This design was run with a modified .lib file in place of the original IHP SG13G2 PDK's. Gate delays, capacitances and power were changed (see the excerpt below), so these are not the results of the original IHP SG13G2. The PDK's .lef, .gds and wire RC files are unchanged.

--- src/rtl/apb_pkg.sv ---
// Shared APB types: FSM state encoding plus default-width command/response
// views for blocks and benches that talk to the command master.
package apb_pkg;

  localparam int APB_ADDR_W = 12;
  localparam int APB_DATA_W = 32;
  localparam int APB_STRB_W = APB_DATA_W / 8;

  typedef enum logic [1:0] {
    ST_IDLE   = 2'd0,
    ST_SETUP  = 2'd1,
    ST_ACCESS = 2'd2,
    ST_RESP   = 2'd3
  } apb_state_e;

  typedef struct packed {
    logic                  write;
    logic [APB_ADDR_W-1:0] addr;
    logic [APB_DATA_W-1:0] wdata;
    logic [APB_STRB_W-1:0] strb;
  } apb_cmd_t;

  typedef struct packed {
    logic [APB_DATA_W-1:0] rdata;
    logic                  err;
    logic                  timeout;
  } apb_rsp_t;

endpackage

--- src/rtl/sync_fifo.sv ---
// Small synchronous FIFO with registered full/empty flags and a
// fall-through head (dout always shows the oldest entry).
module sync_fifo #(
  parameter int WIDTH = 8,
  parameter int DEPTH = 4
) (
  input  logic             clk,
  input  logic             rst,
  input  logic             push,
  input  logic [WIDTH-1:0] din,
  input  logic             pop,
  output logic [WIDTH-1:0] dout,
  output logic             full,
  output logic             empty
);
  localparam int AW = (DEPTH > 1) ? $clog2(DEPTH) : 1;

  logic [WIDTH-1:0] mem [DEPTH];
  logic [AW-1:0]    wr_ptr, rd_ptr;
  logic [AW:0]      count, count_nxt;
  logic             do_push, do_pop;

  assign do_push = push & ~full;
  assign do_pop  = pop & ~empty;
  assign dout    = mem[rd_ptr];

  // Occupancy after this cycle; a simultaneous push and pop cancel out.
  always_comb begin
    count_nxt = count;
    case ({do_push, do_pop})
      2'b10:   count_nxt = count + 1'b1;
      2'b01:   count_nxt = count - 1'b1;
      default: count_nxt = count;
    endcase
  end

  // Pointers and flags; DEPTH is a power of two so pointers wrap naturally.
  always_ff @(posedge clk) begin
    if (rst) begin
      wr_ptr <= '0;
      rd_ptr <= '0;
      count  <= '0;
      full   <= 1'b0;
      empty  <= 1'b1;
    end else begin
      if (do_push) wr_ptr <= wr_ptr + 1'b1;
      if (do_pop)  rd_ptr <= rd_ptr + 1'b1;
      count <= count_nxt;
      full  <= (count_nxt == (AW+1)'(DEPTH));
      empty <= (count_nxt == '0);
    end
  end

  // Storage needs no reset; stale entries are never visible while empty.
  always_ff @(posedge clk) begin
    if (do_push) mem[wr_ptr] <= din;
  end

endmodule

--- src/rtl/apb_cmd_master.sv ---
// Converts queued valid/ready commands into single APB4 transfers
// (SETUP then ACCESS) and returns read data / error / timeout status.
module apb_cmd_master
  import apb_pkg::*;
#(
  parameter int ADDR_W     = APB_ADDR_W,
  parameter int DATA_W     = APB_DATA_W,
  parameter int FIFO_DEPTH = 4,
  parameter int TIMEOUT    = 16
) (
  input  logic                sys_clk,
  input  logic                sys_rst,
  input  logic                cmd_valid,
  output logic                cmd_ready,
  input  logic                cmd_write,
  input  logic [ADDR_W-1:0]   cmd_addr,
  input  logic [DATA_W-1:0]   cmd_wdata,
  input  logic [DATA_W/8-1:0] cmd_strb,
  output logic                rsp_valid,
  input  logic                rsp_ready,
  output logic [DATA_W-1:0]   rsp_rdata,
  output logic                rsp_err,
  output logic                rsp_timeout,
  output logic                tim_psel,
  output logic                tim_penable,
  output logic                tim_pwrite,
  output logic [ADDR_W-1:0]   tim_paddr,
  output logic [DATA_W-1:0]   tim_pwdata,
  output logic [DATA_W/8-1:0] tim_pstrb,
  input  logic                tim_pready,
  input  logic [DATA_W-1:0]   tim_prdata,
  input  logic                tim_pslverr
);
  localparam int STRB_W = DATA_W / 8;
  // Wide enough to hold TIMEOUT itself (counter passes TIMEOUT-1 on abort).
  localparam int WD_W   = $clog2(TIMEOUT + 1);

  typedef struct packed {
    logic              write;
    logic [ADDR_W-1:0] addr;
    logic [DATA_W-1:0] wdata;
    logic [STRB_W-1:0] strb;
  } cmd_t;

  cmd_t            cmd_in, head;
  logic            fifo_full, fifo_empty;
  apb_state_e      state, state_nxt;
  logic            load;        // head -> bus registers, pop FIFO, enter SETUP
  logic            done;        // ACCESS ends this cycle (ready or abort)
  logic            abort;       // watchdog fired this cycle
  logic [WD_W-1:0] wd_cnt;
  logic            wd_expired;

  assign cmd_in = '{write: cmd_write, addr: cmd_addr, wdata: cmd_wdata, strb: cmd_strb};

  sync_fifo #(
    .WIDTH ($bits(cmd_t)),
    .DEPTH (FIFO_DEPTH)
  ) u_fifo (
    .clk   (sys_clk),
    .rst   (sys_rst),
    .push  (cmd_valid & cmd_ready),
    .din   (cmd_in),
    .pop   (load),
    .dout  (head),
    .full  (fifo_full),
    .empty (fifo_empty)
  );

  // Full flag is a flop, so cmd_ready is registered too.
  assign cmd_ready = ~fifo_full;

  // Bus phase and response-valid are decoded straight from the state flop.
  assign tim_psel    = (state == ST_SETUP) || (state == ST_ACCESS);
  assign tim_penable = (state == ST_ACCESS);
  assign rsp_valid   = (state == ST_RESP);

  // The TIMEOUT-th stalled ACCESS cycle is the last one tolerated.
  assign wd_expired = (wd_cnt == WD_W'(TIMEOUT - 1));

  // State register; reset drops any in-flight transfer without a response.
  always_ff @(posedge sys_clk) begin
    if (sys_rst) state <= ST_IDLE;
    else         state <= state_nxt;
  end

  // Next-state logic and the per-cycle load/complete strobes.
  always_comb begin
    state_nxt = state;
    load      = 1'b0;
    done      = 1'b0;
    abort     = 1'b0;
    case (state)
      ST_IDLE: begin
        if (!fifo_empty) begin
          state_nxt = ST_SETUP;
          load      = 1'b1;
        end
      end
      ST_SETUP: state_nxt = ST_ACCESS;
      ST_ACCESS: begin
        // pready wins over the watchdog on the final allowed cycle.
        if (tim_pready) begin
          state_nxt = ST_RESP;
          done      = 1'b1;
        end else if (wd_expired) begin
          state_nxt = ST_RESP;
          done      = 1'b1;
          abort     = 1'b1;
        end
      end
      ST_RESP: begin
        if (rsp_ready) begin
          if (!fifo_empty) begin
            state_nxt = ST_SETUP;
            load      = 1'b1;
          end else begin
            state_nxt = ST_IDLE;
          end
        end
      end
      default: state_nxt = ST_IDLE;
    endcase
  end

  // Watchdog: cleared in SETUP, counts stalled ACCESS cycles.
  always_ff @(posedge sys_clk) begin
    if (sys_rst || state == ST_SETUP)
      wd_cnt <= '0;
    else if (state == ST_ACCESS && !tim_pready)
      wd_cnt <= wd_cnt + 1'b1;
  end

  // Bus address/control/data registers: loaded on entry to SETUP and held
  // through ACCESS; strobes are zero for reads and outside a transfer.
  always_ff @(posedge sys_clk) begin
    if (sys_rst) begin
      tim_pwrite <= 1'b0;
      tim_paddr  <= '0;
      tim_pwdata <= '0;
      tim_pstrb  <= '0;
    end else if (load) begin
      tim_pwrite <= head.write;
      tim_paddr  <= head.addr;
      tim_pwdata <= head.wdata;
      tim_pstrb  <= head.write ? head.strb : '0;
    end else if (done) begin
      tim_pstrb  <= '0;
    end
  end

  // Response capture at the end of ACCESS; held until the next transfer ends.
  always_ff @(posedge sys_clk) begin
    if (sys_rst) begin
      rsp_rdata   <= '0;
      rsp_err     <= 1'b0;
      rsp_timeout <= 1'b0;
    end else if (done) begin
      rsp_timeout <= abort;
      rsp_err     <= abort | tim_pslverr;
      rsp_rdata   <= (abort || tim_pwrite) ? '0 : tim_prdata;
    end
  end

endmodule

--- config.mk ---
export PLATFORM = ihp-sg13g2
export DESIGN_NAME = apb_cmd_master
export DESIGN_NICKNAME = d
export VERILOG_FILES = /design/src/rtl/apb_pkg.sv /design/src/rtl/sync_fifo.sv /design/src/rtl/apb_cmd_master.sv
export SDC_FILE = /design/constraint.sdc
export NUM_CORES = 1
export LEC_CHECK = 0
export BUFFER_PORTS_ARGS = -buffer_cell sg13g2_buf_1
export CAP_MARGIN = 20
export CORE_ASPECT_RATIO = 1.2
export CORE_MARGIN = 30
export CORE_UTILIZATION = 57
export DETAILED_ROUTE_END_ITERATION = 10
export LIB_FILES = /design/modified/sg13g2_stdcell_typ_1p20V_25C.lib
export PLACE_DENSITY = 0.81
export RECOVER_POWER = 25
export SETUP_SLACK_MARGIN = 0.15
export SLEW_MARGIN = 25
export SYNTH_ARGS = -nofsm -noshare
export SYNTH_HDL_FRONTEND = slang
export SYNTH_SLANG_ARGS = --single-unit
--- constraint.sdc ---
create_clock -name sys_clk -period 2.1 [get_ports sys_clk]
set_clock_uncertainty 0.15 [all_clocks]
set_input_delay 0.315 -clock sys_clk [delete_from_list [all_inputs] [get_ports sys_clk]]
set_output_delay 0.315 -clock sys_clk [all_outputs]
set_load 0.01 [all_outputs]
--- ihp-sg13g2_excerpts/config.mk ---
# From ihp-sg13g2/config.mk (excerpt)
# The design's config.mk overrides what is set with ?=.
export DONT_USE_CELLS += \
sg13g2_lgcp_1 \
sg13g2_sighold \
sg13g2_slgcp_1 \
sg13g2_dfrbp_2
export IO_PLACER_V ?= Metal2
export IO_PLACER_H ?= Metal3
export CORE_MARGIN ?= 17.5
export PLACE_DENSITY ?= 0.65
export MIN_ROUTING_LAYER    ?= Metal2
export MAX_ROUTING_LAYER    ?= Metal5
--- ihp-sg13g2_excerpts/tech.lef ---
# From ihp-sg13g2/lef/sg13g2_tech.lef (excerpt)
LAYER Metal1
  TYPE ROUTING ;
  DIRECTION HORIZONTAL ;
  PITCH 0.42 ;
  WIDTH 0.16 ;
END Metal1
LAYER Metal2
  TYPE ROUTING ;
  DIRECTION VERTICAL ;
  PITCH 0.48 ;
  WIDTH 0.20 ;
END Metal2
LAYER Metal3
  TYPE ROUTING ;
  DIRECTION HORIZONTAL ;
  PITCH 0.42 ;
  WIDTH 0.20 ;
END Metal3
LAYER Metal4
  TYPE ROUTING ;
  DIRECTION VERTICAL ;
  PITCH 0.48 ;
  WIDTH 0.20 ;
END Metal4
LAYER Metal5
  TYPE ROUTING ;
  DIRECTION HORIZONTAL ;
  PITCH 0.42 ;
  WIDTH 0.20 ;
END Metal5
# From ihp-sg13g2/lef/sg13g2_stdcell.lef (excerpt)
SITE CoreSite
  CLASS CORE ;
  SIZE 0.48 BY 3.78 ;
END CoreSite
--- ihp-sg13g2_excerpts/setRC.tcl ---
# From ihp-sg13g2/setRC.tcl (excerpt)
# Resistance in kohm and capacitance in pF, per um of wire. Final timing uses extracted values instead.
set_layer_rc -layer Metal2 -resistance 2.53519E-03 -capacitance 1.69121E-04
set_layer_rc -layer Metal3 -resistance 1.54329E-03 -capacitance 1.82832E-04
set_layer_rc -layer Metal4 -resistance 6.31424E-04 -capacitance 1.66454E-04
set_layer_rc -layer Metal5 -resistance 6.84051E-04 -capacitance 8.57431E-05
set_wire_rc -signal -resistance 2.07259E-03 -capacitance 1.73072E-04
set_wire_rc -clock -resistance 2.48603E-03 -capacitance 1.44812E-04
--- ihp-sg13g2_excerpts/modified/cells.lib ---
/* Modified .lib (not the original IHP SG13G2 values) */
/* An excerpt, not the whole library; the values are the modified ones that the flow read. It holds,
   for a selection of cell families, the type with the most instances after synthesis of the first
   run. Some cells of the worst setup path after layout of the first run are included. Delay tables
   are given for some arcs of that path, cut to the rows and columns near its slews and loads. Where
   several tables fit an arc's edges, the slowest sets its delay; tables that set no delay on this
   path are left out. Further tables are examples, with their first few index points only. Other
   cells, attributes and tables are omitted. */
/* /design/modified/sg13g2_stdcell_typ_1p20V_25C.lib (modified) */
library (sg13g2_stdcell_typ_1p20V_25C) {
  delay_model : table_lookup;
  capacitive_load_unit (1,pf);
  leakage_power_unit : "1pW";
  time_unit : "1ns";
  voltage_unit : "1V";
  nom_voltage : 1.2;
  power_lut_template (POWER_7x7ds1) {
    variable_1 : input_transition_time;
    variable_2 : total_output_net_capacitance;
  }
  lu_table_template (TIMING_DELAY_7x7ds1) {
    variable_1 : input_net_transition;
    variable_2 : total_output_net_capacitance;
  }
  power_lut_template (passive_POWER_7x1ds1) {
    variable_1 : input_transition_time;
  }
  cell (sg13g2_a21oi_1) {
    area : 9.072;
    cell_leakage_power : 109.898;
    pin (Y) {
      direction : "output";
      function : "!((A1*A2)+B1)";
      timing () {
        related_pin : "A1";
        timing_sense : negative_unate;
        timing_type : combinational;
        cell_rise (TIMING_DELAY_7x7ds1) {
          index_1 ("0.0186, 0.0966, 0.174");
          index_2 ("0.001, 0.0234");
          values ( \
            "0.0530085, 0.201934", \
            "0.082092, 0.238613", \
            "0.0980124, 0.269451" \
          );
        }
      }
    }
    pin (A1) {
      direction : "input";
      capacitance : 0.00247141;
      rise_capacitance : 0.00244845;
      fall_capacitance : 0.00249437;
    }
    pin (A2) {
      direction : "input";
      capacitance : 0.00250058;
      rise_capacitance : 0.00253857;
      fall_capacitance : 0.00246259;
    }
    pin (B1) {
      direction : "input";
      capacitance : 0.0023602;
      rise_capacitance : 0.00241802;
      fall_capacitance : 0.00230239;
    }
  }
  cell (sg13g2_and4_1) {
    area : 14.5152;
    cell_leakage_power : 302.299;
    pin (X) {
      direction : "output";
      function : "(A*B*C*D)";
      timing () {
        related_pin : "A";
        timing_sense : positive_unate;
        timing_type : combinational;
        cell_rise (TIMING_DELAY_7x7ds1) {
          index_1 ("0.0186, 0.0966, 0.174");
          index_2 ("0.001, 0.0234, 0.039");
          values ( \
            "0.141091, 0.243846, 0.30035", \
            "0.178386, 0.281992, 0.338396", \
            "0.208847, 0.31359, 0.370369" \
          );
        }
      }
    }
    pin (A) {
      direction : "input";
      capacitance : 0.00229868;
      rise_capacitance : 0.00228571;
      fall_capacitance : 0.00231165;
    }
    pin (B) {
      direction : "input";
      capacitance : 0.00242092;
      rise_capacitance : 0.00245435;
      fall_capacitance : 0.00238747;
    }
    pin (C) {
      direction : "input";
      capacitance : 0.00241645;
      rise_capacitance : 0.00245892;
      fall_capacitance : 0.00237399;
    }
    pin (D) {
      direction : "input";
      capacitance : 0.00242418;
      rise_capacitance : 0.0024758;
      fall_capacitance : 0.00237254;
    }
  }
  cell (sg13g2_buf_2) {
    area : 9.072;
    cell_leakage_power : 254.163;
    pin (X) {
      direction : "output";
      function : "A";
      timing () {
        related_pin : "A";
        timing_sense : positive_unate;
        timing_type : combinational;
        cell_rise (TIMING_DELAY_7x7ds1) {
          index_1 ("0.0966, 0.174");
          index_2 ("0.0468, 0.078");
          values ( \
            "0.220729, 0.27931", \
            "0.255175, 0.313845" \
          );
        }
      }
    }
    pin (A) {
      direction : "input";
      capacitance : 0.00295976;
      rise_capacitance : 0.00300919;
      fall_capacitance : 0.00291034;
    }
  }
  cell (sg13g2_buf_4) {
    area : 14.5152;
    pin (X) {
      direction : "output";
      function : "A";
      timing () {
        related_pin : "A";
        timing_sense : positive_unate;
        timing_type : combinational;
        cell_rise (TIMING_DELAY_7x7ds1) {
          index_1 ("0.174, 0.3294, 0.6408");
          index_2 ("0.001, 0.0936");
          values ( \
            "0.190372, 0.296588", \
            "0.249261, 0.362667", \
            "0.335533, 0.460447" \
          );
        }
      }
    }
    pin (A) {
      direction : "input";
      capacitance : 0.00418343;
      rise_capacitance : 0.0043609;
      fall_capacitance : 0.00400597;
    }
  }
  cell (sg13g2_dfrbpq_1) {
    area : 48.9888;
    cell_leakage_power : 484.99;
    pin (Q) {
      direction : "output";
      function : "IQ";
      timing () {
        related_pin : "CLK";
        timing_sense : non_unate;
        timing_type : rising_edge;
        cell_fall (TIMING_DELAY_7x7ds1) {
          index_1 ("0.0186, 0.0966");
          index_2 ("0.001, 0.0234, 0.039");
          values ( \
            "0.161999, 0.219574, 0.255918", \
            "0.201489, 0.259196, 0.295683" \
          );
        }
      }
    }
    pin (CLK) {
      direction : "input";
      capacitance : 0.00315744;
      rise_capacitance : 0.00338506;
      fall_capacitance : 0.00289187;
      internal_power () {
        rise_power (passive_POWER_7x1ds1) {
          index_1 ("0.0186, 0.0966, 0.174");
          values ( \
            "0.00927931, 0.00895482, 0.008977" \
          );
        }
      }
    }
    pin (D) {
      direction : "input";
      capacitance : 0.00161837;
      rise_capacitance : 0.00160686;
      fall_capacitance : 0.00162988;
    }
    pin (RESET_B) {
      direction : "input";
      capacitance : 0.00579879;
      rise_capacitance : 0.00581011;
      fall_capacitance : 0.00578935;
    }
    ff (IQ,IQN) {
      clear : "RESET_B'";
      clocked_on : "CLK";
      next_state : "D";
    }
  }
  cell (sg13g2_inv_1) {
    area : 5.4432;
    cell_leakage_power : 73.7137;
    pin (Y) {
      direction : "output";
      function : "!(A)";
      timing () {
        related_pin : "A";
        timing_sense : negative_unate;
        timing_type : combinational;
        cell_rise (TIMING_DELAY_7x7ds1) {
          index_1 ("0.0186, 0.0966");
          index_2 ("0.001, 0.0234");
          values ( \
            "0.0259115, 0.10697", \
            "0.0501901, 0.160498" \
          );
        }
      }
    }
    pin (A) {
      direction : "input";
      capacitance : 0.00220794;
      rise_capacitance : 0.00224778;
      fall_capacitance : 0.0021681;
    }
  }
  cell (sg13g2_mux2_1) {
    area : 18.144;
    cell_leakage_power : 253.729;
    pin (X) {
      direction : "output";
      function : "(!S*A0)+(S*A1)";
      timing () {
        related_pin : "S";
        timing_sense : negative_unate;
        timing_type : combinational;
        when : "(A0 * !A1)";
        cell_fall (TIMING_DELAY_7x7ds1) {
          index_1 ("0.0966, 0.174, 0.3294, 0.6408");
          index_2 ("0.001, 0.0234, 0.039");
          values ( \
            "0.271747, 0.376035, 0.433309", \
            "0.30536, 0.409462, 0.466971", \
            "0.353576, 0.457826, 0.515176", \
            "0.424099, 0.528387, 0.585888" \
          );
        }
      }
      internal_power () {
        related_pin : "S";
        rise_power (POWER_7x7ds1) {
          index_1 ("0.0186, 0.0966");
          index_2 ("0.001, 0.0234");
          values ( \
            "0.00444762, 0.00463411", \
            "0.00440286, 0.0045799" \
          );
        }
      }
    }
    pin (A0) {
      direction : "input";
      capacitance : 0.00286397;
      rise_capacitance : 0.0029077;
      fall_capacitance : 0.00282022;
    }
    pin (A1) {
      direction : "input";
      capacitance : 0.00297115;
      rise_capacitance : 0.00301471;
      fall_capacitance : 0.00292759;
    }
    pin (S) {
      direction : "input";
      capacitance : 0.00520182;
      rise_capacitance : 0.00524949;
      fall_capacitance : 0.00515415;
    }
  }
  cell (sg13g2_nand2_1) {
    area : 7.2576;
    cell_leakage_power : 95.0574;
    pin (Y) {
      direction : "output";
      function : "!(A*B)";
      internal_power () {
        related_pin : "B";
        rise_power (POWER_7x7ds1) {
          index_1 ("0.0186, 0.0966");
          index_2 ("0.001, 0.0234");
          values ( \
            "0.00117007, 0.00125857", \
            "0.00107857, 0.00117692" \
          );
        }
      }
    }
    pin (A) {
      direction : "input";
      capacitance : 0.00282821;
      rise_capacitance : 0.00286909;
      fall_capacitance : 0.00278734;
    }
    pin (B) {
      direction : "input";
      capacitance : 0.00291856;
      rise_capacitance : 0.00303411;
      fall_capacitance : 0.002803;
    }
  }
  cell (sg13g2_nand2b_2) {
    area : 14.5152;
    pin (Y) {
      direction : "output";
      function : "!(!A_N*B)";
      timing () {
        related_pin : "A_N";
        timing_sense : positive_unate;
        timing_type : combinational;
        cell_fall (TIMING_DELAY_7x7ds1) {
          index_1 ("0.0186, 0.0966");
          index_2 ("0.001, 0.0468");
          values ( \
            "0.128005, 0.286114", \
            "0.186028, 0.344479" \
          );
        }
      }
    }
    pin (A_N) {
      direction : "input";
      capacitance : 0.00215569;
      rise_capacitance : 0.00218745;
      fall_capacitance : 0.00212393;
    }
    pin (B) {
      direction : "input";
      capacitance : 0.00550335;
      rise_capacitance : 0.00559421;
      fall_capacitance : 0.00541248;
    }
  }
  cell (sg13g2_nor2_1) {
    area : 7.2576;
    cell_leakage_power : 82.0943;
    pin (Y) {
      direction : "output";
      function : "!(A+B)";
    }
    pin (A) {
      direction : "input";
      capacitance : 0.00249336;
      rise_capacitance : 0.00246999;
      fall_capacitance : 0.00251673;
    }
    pin (B) {
      direction : "input";
      capacitance : 0.00239363;
      rise_capacitance : 0.00245407;
      fall_capacitance : 0.00233318;
    }
  }
  cell (sg13g2_nor3_1) {
    area : 9.072;
    pin (Y) {
      direction : "output";
      function : "!(A+B+C)";
      timing () {
        related_pin : "C";
        timing_sense : negative_unate;
        timing_type : combinational;
        cell_rise (TIMING_DELAY_7x7ds1) {
          index_1 ("0.0966, 0.174");
          index_2 ("0.001, 0.0234");
          values ( \
            "0.140673, 0.502163", \
            "0.16966, 0.555539" \
          );
        }
      }
    }
    pin (A) {
      direction : "input";
      capacitance : 0.002469;
      rise_capacitance : 0.00243551;
      fall_capacitance : 0.00250249;
    }
    pin (B) {
      direction : "input";
      capacitance : 0.00247825;
      rise_capacitance : 0.00247037;
      fall_capacitance : 0.00248614;
    }
    pin (C) {
      direction : "input";
      capacitance : 0.00237698;
      rise_capacitance : 0.00244047;
      fall_capacitance : 0.0023135;
    }
  }
  cell (sg13g2_o21ai_1) {
    area : 9.072;
    cell_leakage_power : 139.304;
    pin (Y) {
      direction : "output";
      function : "!((A1+A2)*B1)";
      timing () {
        related_pin : "A1";
        timing_sense : negative_unate;
        timing_type : combinational;
        cell_rise (TIMING_DELAY_7x7ds1) {
          index_1 ("0.0186, 0.0966, 0.174");
          index_2 ("0.001, 0.0234");
          values ( \
            "0.0868939, 0.290715", \
            "0.123953, 0.332842", \
            "0.148049, 0.368895" \
          );
        }
      }
    }
    pin (A1) {
      direction : "input";
      capacitance : 0.00306811;
      rise_capacitance : 0.0031524;
      fall_capacitance : 0.00298382;
    }
    pin (A2) {
      direction : "input";
      capacitance : 0.00303995;
      rise_capacitance : 0.00321006;
      fall_capacitance : 0.00286983;
    }
    pin (B1) {
      direction : "input";
      capacitance : 0.00292076;
      rise_capacitance : 0.00300265;
      fall_capacitance : 0.00283887;
    }
  }
  cell (sg13g2_or2_1) {
    area : 9.072;
    cell_leakage_power : 155.108;
    pin (X) {
      direction : "output";
      function : "(A+B)";
      timing () {
        related_pin : "A";
        timing_sense : positive_unate;
        timing_type : combinational;
        cell_rise (TIMING_DELAY_7x7ds1) {
          index_1 ("0.0186, 0.0966");
          index_2 ("0.001, 0.0234, 0.039");
          values ( \
            "0.0980781, 0.212873, 0.288447", \
            "0.162743, 0.278449, 0.354114" \
          );
        }
      }
    }
    pin (A) {
      direction : "input";
      capacitance : 0.00278969;
      rise_capacitance : 0.00277901;
      fall_capacitance : 0.00280035;
    }
    pin (B) {
      direction : "input";
      capacitance : 0.00259575;
      rise_capacitance : 0.00265432;
      fall_capacitance : 0.00253716;
    }
  }
  cell (sg13g2_tiehi) {
    area : 7.2576;
    cell_leakage_power : 99.293;
    pin (L_HI) {
      direction : "output";
      function : "1";
    }
  }
  cell (sg13g2_xnor2_1) {
    area : 14.5152;
    cell_leakage_power : 222.034;
    pin (Y) {
      direction : "output";
      function : "!(A^B)";
      timing () {
        related_pin : "A";
        timing_sense : non_unate;
        timing_type : combinational;
        cell_rise (TIMING_DELAY_7x7ds1) {
          index_1 ("0.0186, 0.0966, 0.174");
          index_2 ("0.001, 0.0234");
          values ( \
            "0.0902975, 0.309449", \
            "0.136017, 0.362848", \
            "0.164418, 0.408969" \
          );
        }
      }
    }
    pin (A) {
      direction : "input";
      capacitance : 0.004385;
      rise_capacitance : 0.00441088;
      fall_capacitance : 0.00435911;
    }
    pin (B) {
      direction : "input";
      capacitance : 0.00396888;
      rise_capacitance : 0.0039855;
      fall_capacitance : 0.00395227;
    }
  }
}
Results with the modified .lib:
Yosys cells after proc, flatten, opt, wreduce, memory -nomap -nowiden
Memory sizes are Yosys's and may differ from the RTL's. A register that Yosys moved wholly into a read port is not among the register bits.
Index checks and enable logic that the tools add are counted.

storage, ports and cells
  input port bits = 87
  memories = 1
  bits in writable memories = 196
  output and inout port bits = 87
  logic and storage cells = 68
  bits in registers = 99

cells by class
  eq/ne operators = 10
  reduce and logical (&&, ||, !) cells = 9
  multiplexer cells = 23
  add/sub/neg operators = 5
  bitwise gates (word level) = 6

memories
  name        words  bits a word  rd ports  clocked after memory_dff  wr ports  line             text
  u_fifo.mem  4      49           1         1                         1         sync_fifo.sv:18  logic [WIDTH-1:0] mem [DEPTH];

operator list
  operator               count
  $mux W32               1
  $mux W2                6
  $mux W4                3
  $mux W1                10
  $pmux W2 S4            1
  $eq A2 B2 Y1 const B   3
  $pmux W3 S2            1
  $add A5 B1 Y5 const B  1
  $eq A5 B4 Y1 const B   1
  $add A2 B1 Y2 const B  2
  $eq A2 B1 Y1 const B   2
  $add A3 B1 Y3 const B  1
  $and A1 B1 Y1          3
  $eq A3 B3 Y1 const B   1
  $logic_not A3 Y1       1
  $logic_or A1 B1 Y1     3
  $ne A3 B1 Y1 const B   1
  $reduce_and A3 Y1      1
  $sub A3 B1 Y3 const B  1
  $logic_not A2 Y1       1
  $ne A2 B1 Y1 const B   1
  $ne A2 B2 Y1 const B   1
  $not A1 Y1             2
  $pmux W1 S2            1
  other kinds (4)        4

Longest topological paths before layout
Gate-level depths: netlist of the first run.

  word-level depth = 7
  mapped depth = 8
  depth with buffers taken out = 5

Modules after synthesis
A second synthesis of the first run with hierarchy kept.

second synthesis, totals
  cells, all modules = 962
  area total of the unflattened synthesis = 23911.9 µm²

modules (own cells, without submodules)
  module          seq. area each (µm²)  cells an instance  times used  area each (µm²)
  sync_fifo       10140.7               543                1           16777.7
  apb_cmd_master  4409.0                419                1           7134.2

Least setup slack after synthesis of the first run
No wires, ideal clock.

  path kind = input to register
  from = input port cmd_valid
  to = memory u_fifo.mem[3][38] in the netlist's numbering
  stages = 8
  slack = 0.320 ns
  path buffers = 4
  setup time = 0.135 ns
  data arrival time = 1.495 ns
  required time = 1.815 ns
  cells stage by stage = nor2b_2 > buf_8 > nand2_2 > nor2_2 > buf_8 > buf_16 > buf_16 > mux2_1

between the ends
  longest elaborated chain between the ends = 4

ends and longest elaborated chain
  what                           line                  text
  from (decl)                    apb_cmd_master.sv:13  input logic cmd_valid,
  $and A1 B1 Y1                  apb_cmd_master.sv:62  .push (cmd_valid & cmd_ready),
  $and A1 B1 Y1                  sync_fifo.sv:23       assign do_push = push & ~full;
  $mux W1                        sync_fifo.sv:56       if (do_push) mem[wr_ptr] <= din;
  $mux W1 (not written as such)  sync_fifo.sv:56
  to (decl)                      sync_fifo.sv:18

Every way passes these cells.

Worst setup path in the final report of the first run
  from = register u_fifo.full
  to = memory u_fifo.mem[0][22] in the netlist's numbering

between the ends
  longest elaborated chain between the ends = 5

ends and longest elaborated chain
  what                             line                                   text
  from (decl)                      sync_fifo.sv:13                        output logic full,
  from (signal assigned)           sync_fifo.sv:49                        full <= (count_nxt == (AW+1)'(DEPTH));
  $not A1 Y1 *                     sync_fifo.sv:23, apb_cmd_master.sv:71
  $and A1 B1 Y1                    apb_cmd_master.sv:62
  $and A1 B1 Y1 *                  sync_fifo.sv:23
  $mux W1 *                        sync_fifo.sv:56
  $mux W1 (not written as such) *  sync_fifo.sv:56

Mark *: on every way between the ends. The rest lies on a longest branch, timed or not.

The excerpt's cells in the synthesized netlist of the first run
instances and area
  library cell      count  total area (µm²)
  dfrbpq_1          297    14549.7
  mux2_1            200    3628.8
  nand2_1           130    943.5
  a21oi_1           49     444.5
  o21ai_1           42     381.0
  inv_1             42     228.6
  buf_2             30     272.2
  nor2_1            21     152.4
  buf_4             10     145.2
  xnor2_1           8      116.1
  nor3_1            5      45.4
  or2_1             2      18.1
  and4_1            1      14.5
  nand2b_2          1      14.5
  tiehi             1      7.3
  other types (22)  120    2930.1
  all cells         959    23891.9

Slew, load and delay along the final worst setup path of the first run
Loads are pin plus wire capacitance. Wire resistance can move a delay away from a plain table lookup.

start of the path
  path kind = register to register
  clock arrival at the launching flip-flop = 0.4515 ns

arcs
  library cell  arc       edge in and out  wire delay to the input (ns)  input transition (ns)  output load (pF)  cell delay (ns)
  dfrbpq_1      CLK to Q  rise to fall     0.0000                        0.0368                 0.0148            0.2067
  nand2b_2      A_N to Y  fall to fall     0.0002                        0.0563                 0.0147            0.2032
  nor3_1        C to Y    fall to rise     0.0002                        0.1151                 0.0108            0.3075
  buf_4         A to X    rise to rise     0.0001                        0.3179                 0.0574            0.3126
  buf_2         A to X    rise to rise     0.0017                        0.1082                 0.0684            0.2656
  mux2_1        S to X    rise to fall     0.0016                        0.1951                 0.0061            0.3356

at the end point
  data arrival time = 2.0866 ns
  required time = 2.2631 ns
  slack = 0.1765 ns

Results with the modified .lib:
==> results.toml, run 1 <==
[timing]
final.min_clock_period_ns = 1.923
slew-limit-headroom = 0.8532
final_count_of_pins_violating_max_slew = 0
measured_slew_at_the_worst_slew_check_pin_ns = 0.3681
final-hold-violation-count = 0
maxClockFrequency_mhz = 519.9
post-route-period-util = 0.9159
final_worst_hold_slack_ns = 0.06155
finalSetupTns_ns = 0
setup_violations = 0
drv_fanout = 0
grt_setup_unrepaired = "true"

[yosys]
synthesis.area_per_instance_um2 = 24.91
yosys.area_share.simple = 0.06463
synth_compound_area_frac = 0.03819
yosys-mux-area-fraction = 0.2300
netlist_area_mm2 = 0.02389
total_of_flip_flops_plus_latches_after_synthesis = 297
synthesis.yosys.warnings = 1
synth_seq_area_share = 0.6090
synth.distinct_cells = 37
synthFlopType = "dfrbpq_1"
synth_top_area_frac = 0.6090
yosys.area_share.xor_xnor = 0.005468
synth_comb_area_leader = "multiplexers"
netlist_instances = 959
synth_top_area_cell = "dfrbpq_1"
synth.top_cells.by_area = "dfrbpq_1 61%, mux2_1 15%, mux4_1 7.8%"

[die]
io-pin-count = 174
row_count = 59
number_of_well_tap_cells_placed = 0
die_area_mm2 = 0.07019
design.core.area_mm2 = 0.04154
initial_core_util = 0.5752
die_w_um = 246.9
die-height_um = 284.3

[setup_path]
timing.critical_path.slowest_stage_cell = "mux2_1"
cp-endpoint = "u_fifo.mem[0][22]"
crit_path_cell_trace = "nand2b_2 -> nor3_1 -> buf_4 -> buf_2 -> mux2_1"
rrSetupSlack_ns = 0.18
worstSetupPathType = "reg2reg"
worst-endpoint-arrival_ns = 2.09
worst_r2r_startpoint = "u_fifo.full"
crit_path_end_kind = "flop"
cp-startpoint = "u_fifo.full"
r2r-end = "u_fifo.mem[0][22]"
path_delay_family = "buffers and inverters"
cp_num_cells = 5
setup.worst_path.start_class = "flop"
path_buf_inv = 2
crit_fanout = 8
crit_path_max_cell_delay_ns = 0.34
ff2ff_path_depth = 5
crit_required_ns = 2.26

[placed_design]
placement.io_buffers = 173
numPlacedInstances = 1450
finalWeightedCongestion = 0.5700
dp_hpwl_mm = 33.01
dpl-instance-area_mm2 = 0.02739

[detailed_routing]
vias = 8365
wirelength_metal2_mm = 24.13
drt-wirelength-per-cell_um = 28.84
dr_wl_metal3_mm = 19.42
metal4_length_um = 722
top_signal_layer_used = "Metal4"
finalWirelength_mm = 44.27
number_of_remaining_drc_errors = 0
detailedRoute.firstPassIterationCount = 6
drtAntennaViolNets = 0
route.detailed.vias_per_inst = 5.450
detailed_route_iter0_violations = 316

[clock_tree]
total_clock_sinks = 297
cts-root-to-sink-buffers = 3
cts_tree = "built"
cts_htree_levels = 3
clk_transition_reported_paths_ns = 0.04
clock-root-buffer = "buf_8"
insertion_delay_ns = 0.46
cts_buffers = 47

[grt]
grt_first_pass_wirelength_mm = 67.07
antenna_found_initial = 0
first_global_vias = 9150
grt_start_max_net_pins = 9
total_congestion_overflow_after_global_routing = 0
grtUsageTotal = 0.08182

[layout]
area_growth_pct = 25.74
share_of_post_route_cells_with_drive_strength_above_1 = 0.06971
layout.area.seq_mm2 = 0.01455
antennaDiodeCount = 0
fillCellCount = 1655
fin_area_mm2 = 0.03004
final_util = 0.7233
area_of_the_multi_input_gates_mm2 = 0.008076
design.final.nets = 1620
layout_common_cells = "297 x dfrbpq_1, 297 x tiehi, 216 x buf_1, 200 x mux2_1, 131 x nand2_1"
layoutNonFillerInstCount = 1535

[power]
p_sw_uw = 4059
swShare = 0.2367
pwr-share-comb = 0.169
p_leak_uw = 1.417
clkPwrFrac = 0.276
peakVddDrop_v = 0.01983
power_density_mw_per_mm2 = 570.8
p_seq_frac = 0.555
internal-power_uw = 13090

[min_path]
min-delay-start = "cmd_wdata[11]"
timing.hold.worst_path_depth = 2
path_class_of_the_lowest_slack_min_delay_path = "in2reg"

[status]
outcome = "complete, no violations"

[run]
max-cap-violations = 0
[state kept, by name, indices dropped and copies added (netlist names), 3 cells and up, named ones only]
signal,cells
wd_cnt,5
tim_paddr,12
tim_pstrb,4
u_fifo.mem,196
tim_pwdata,32
u_fifo.count,3
rsp_rdata,32
[stage by stage]
step / worst slack [ns] / power [uW]
floorplan: 0.3198 / 11350
global placement: -0.03779 / 12280
detailed placement: -0.06061 / 12440
CTS: 0.1823 / 17220
global route: 0.07006 / 17860
finish: 0.1765 / 17150
[final cells by class]
| class | count | area share |
|---|---|---|
| Sequential cell | 297 | 0.4843 |
| Multi-Input combinational cell | 548 | 0.2688 |
| Timing Repair Buffer | 300 | 0.09826 |
| Tie cell | 297 | 0.07175 |
| Clock buffer | 51 | 0.06927 |
| Inverter | 42 | 0.007610 |
[power groups by stage]
stage | Sequential (uW) | Clock [uW] | Combinational [uW]
after floorplan | 9350 | 0 | 2000
after global placement | 9530 | 0 | 2750
after detailed placement | 9600 | 0 | 2840
after CTS | 9530 | 4770 | 2910
after global routing | 9670 | 4960 | 3230
final | 9510 | 4740 | 2900
[repair_timing]
action,4_1_cts,5_1_grt
pin swaps,0,1
setup buffers,0,1
gates resized for setup,4,11
setup endpoints to repair,13,72
hold buffers,33,0
endpoints found under the hold margin,33,0
[synth_stat cells, drive strengths merged (2+ instances only)]
| library cell | instances |
|---|---|
| nand2b | 4 |
| xnor2 | 8 |
| a221oi | 2 |
| mux2 | 200 |
| nand2 | 131 |
| nand3b | 4 |
| a21o | 2 |
| nor4 | 6 |
| nand3 | 7 |
| nand4 | 2 |
| nor2 | 23 |
| inv | 42 |
| mux4 | 49 |
| dfrbpq | 297 |
| nor3 | 6 |
| buf | 71 |
| a21oi | 49 |
| or2 | 2 |
| o21ai | 42 |
| a22oi | 3 |
| nor2b | 3 |
[kinds of logic (layout without fill, tap and decap cells)]
group	after synthesis	after routing
DFF	297	297
muxes	249	249
and+or+nand+nor	192	192
buffers and inverters	113	393
AOI/OAI and AO/OA	98	98
xor gates and xnor gates	9	9
other	1	297
[worst min-delay path by stage]
stage	end
after detailed placement	rsp_rdata[13]
after global placement	rsp_rdata[25]
after floorplan	flop
after global routing	u_fifo.mem[1][15]
after CTS	u_fifo.mem[2][15]
final	u_fifo.mem[1][15]
[worst reg2reg max path, stage delays in order, from the launching register on]
cell and delay (ns):
dfrbpq_1 0.21, nand2b_2 0.20, nor3_1 0.31, buf_4 0.31, buf_2 0.27, mux2_1 0.34
[routing by layer]
metal | vias to the layer above | global-route usage
Metal1 | 4507 | -
Metal2 | 3753 | 0.2066
Metal3 | 105 | 0.1289
Metal4 | 0 | 0
Metal5 | - | 0
(Power assumes the default switching activity.)
==> inputs of run 2 (changes only) <==
- CORE_ASPECT_RATIO: 1.2 -> 0.8
- CORE_MARGIN: 30 -> 17
Results with the modified .lib:
==> run 2 against run 1 <==
Die area down 19%; largest cell class unchanged; setup slack improved by 0.061 ns; count of clock-buffer cells in the layout unchanged; maximum frequency grew 3.3%; sequential cell count unchanged; register-to-register slack better by 0.07 ns; wire length fell by 3.1%; cell count rose by 0.46%; first-iteration DRC count fell by 11%.
==> results.toml, run 2 (synthesis results as in run 1) <==
[status]
outcome = "complete, no violations"

[detailed_routing]
vias = 8358
drt-wirelength-per-cell_um = 27.82
detailed_route_iter0_violations = 281
finalWirelength_mm = 42.89
detailedRoute.firstPassIterationCount = 5
number_of_remaining_drc_errors = 0
drtAntennaViolNets = 0
route.detailed.vias_per_inst = 5.420

[die]
row_count = 47
design.core.area_mm2 = 0.04059
die_area_mm2 = 0.05708
die-height_um = 217.1
initial_core_util = 0.5886
die_w_um = 262.9
io-pin-count = 174
number_of_well_tap_cells_placed = 0

[setup_path]
setup.worst_path.start_class = "flop"
crit_fanout = 7
r2r-end = "u_fifo.mem[2][46]"
crit_path_max_cell_delay_ns = 0.31
worst-endpoint-arrival_ns = 1.40
rrSetupSlack_ns = 0.25
worstSetupPathType = "reg2out"
crit_path_cell_trace = "nand2b_1 -> inv_1 -> buf_1"
timing.critical_path.slowest_stage_cell = "nand2b_1"
crit_path_end_kind = "output port"
worst_r2r_startpoint = "u_fifo.full"
crit_required_ns = 1.63
ff2ff_path_depth = 5

[power]
peakVddDrop_v = 0.008806
power_density_mw_per_mm2 = 573.9
finalPower_uw = 17260
p_leak_uw = 1.308

[layout]
share_of_post_route_cells_with_drive_strength_above_1 = 0.07588
layout_common_cells = "297 x dfrbpq_1, 297 x tiehi, 217 x buf_1, 200 x mux2_1, 130 x nand2_1"
area_growth_pct = 25.90
max_reg_flops = 196
top_regs = "u_fifo.mem: 196 flops, rsp_rdata: 32 flops, tim_pwdata: 32 flops"
antennaDiodeCount = 0
regMostFlops = "u_fifo.mem"
design.final.nets = 1627

[timing]
maxClockFrequency_mhz = 536.8
slew-limit-headroom = 0.8605
final.min_clock_period_ns = 1.863
setup_violations = 0
post-route-period-util = 0.8870
drv_fanout = 0
worst_case_setup_margin_in_the_final_layout_ns = 0.2373
final_count_of_pins_violating_max_slew = 0
final-hold-violation-count = 0
grt_setup_unrepaired = "true"
measured_slew_at_the_worst_slew_check_pin_ns = 0.3499

[clock_tree]
total_clock_sinks = 297
insertion_delay_ns = 0.45
cts_tree = "built"
clock-root-buffer = "buf_8"
cts-root-to-sink-buffers = 3
cts_htree_levels = 3
cts_buffers = 47
clk_transition_reported_paths_ns = 0.04

[grt]
grtUsageTotal = 0.09753
first_global_vias = 9259
total_congestion_overflow_after_global_routing = 0
antenna_found_initial = 0
grt_first_pass_wirelength_mm = 66.02
grt_start_max_net_pins = 9

[placed_design]
dp_hpwl_mm = 31.75
finalWeightedCongestion = 0.4975
placement.io_buffers = 173
pre_cts_slack_ns = -0.02419

[run]
max-cap-violations = 0

[min_path]
worst_hold_path.endpoint = "u_fifo.mem[0][47]"
min-delay-start = "cmd_addr[11]"
timing.hold.worst_path_depth = 2
path_class_of_the_lowest_slack_min_delay_path = "in2reg"
run 2: what timing repair did:
item | CTS | global route
setup buffers | 0 | 2
hold endpoints to repair | 33 | 0
endpoints found under the setup margin | 0 | 100
hold buffers | 33 | 0
resized for setup | 0 | 10
run 2: worst max-delay path: cells and delay by family, from the launching register on:
| kind | cells | cell delay (ns) |
|---|---|---|
| DFF | 1 | 0.27 |
| and+or+nand+nor | 1 | 0.31 |
| buffers and inverters | 2 | 0.38 |
run 2: per-stage QoR:
stage / util / hold slack, ns / setup TNS, ns / std cells / cell area, um2
floorplan: - / 0.1678 / 0 / 1255 / 26040
global placement: 0.6754 / 0.1758 / -0.03276 / 1456 / 27420
detailed placement: 0.6754 / 0.1814 / -0.1333 / 1456 / 27420
CTS: 0.7400 / 0.03276 / 0 / 1540 / 30040
global route: 0.7410 / 0.02194 / 0 / 1542 / 30080
finish: 0.7410 / 0.06228 / 0 / 1542 / 30080
run 2: layout make-up:
class	count	area, um2
Sequential cell	297	14550
Fill cell	1589	10510
Multi-Input combinational cell	548	8096
Timing Repair Buffer	307	2968
Tie cell	297	2156
Clock buffer	51	2081
Inverter	42	228.6
run 2: worst max path at each step:
stage,start,to,depth (start not counted)
finish,state[1],tim_penable,3
detailed placement,cmd_valid,u_fifo.mem[3][33],7
CTS,state[0],rsp_rdata[10],7
global placement,cmd_valid,u_fifo.mem[3][33],7
floorplan,cmd_valid,u_fifo.mem[3][38],8
global route,u_fifo.full,u_fifo.mem[2][46],5
run 2: power by group:
part           switching, uW  internal (uW)
sequential               774           8760
combinational           1540           1450
clock                   1760           2980
total                   4080          13200
run 2: per-layer routing:
| layer | track usage | wire length (um) |
|---|---|---|
| Metal2 | 0.2287 | 22350 |
| Metal3 | 0.1656 | 19710 |
| Metal4 | 0.001719 | 823 |
| Metal5 | 0 | 0 |
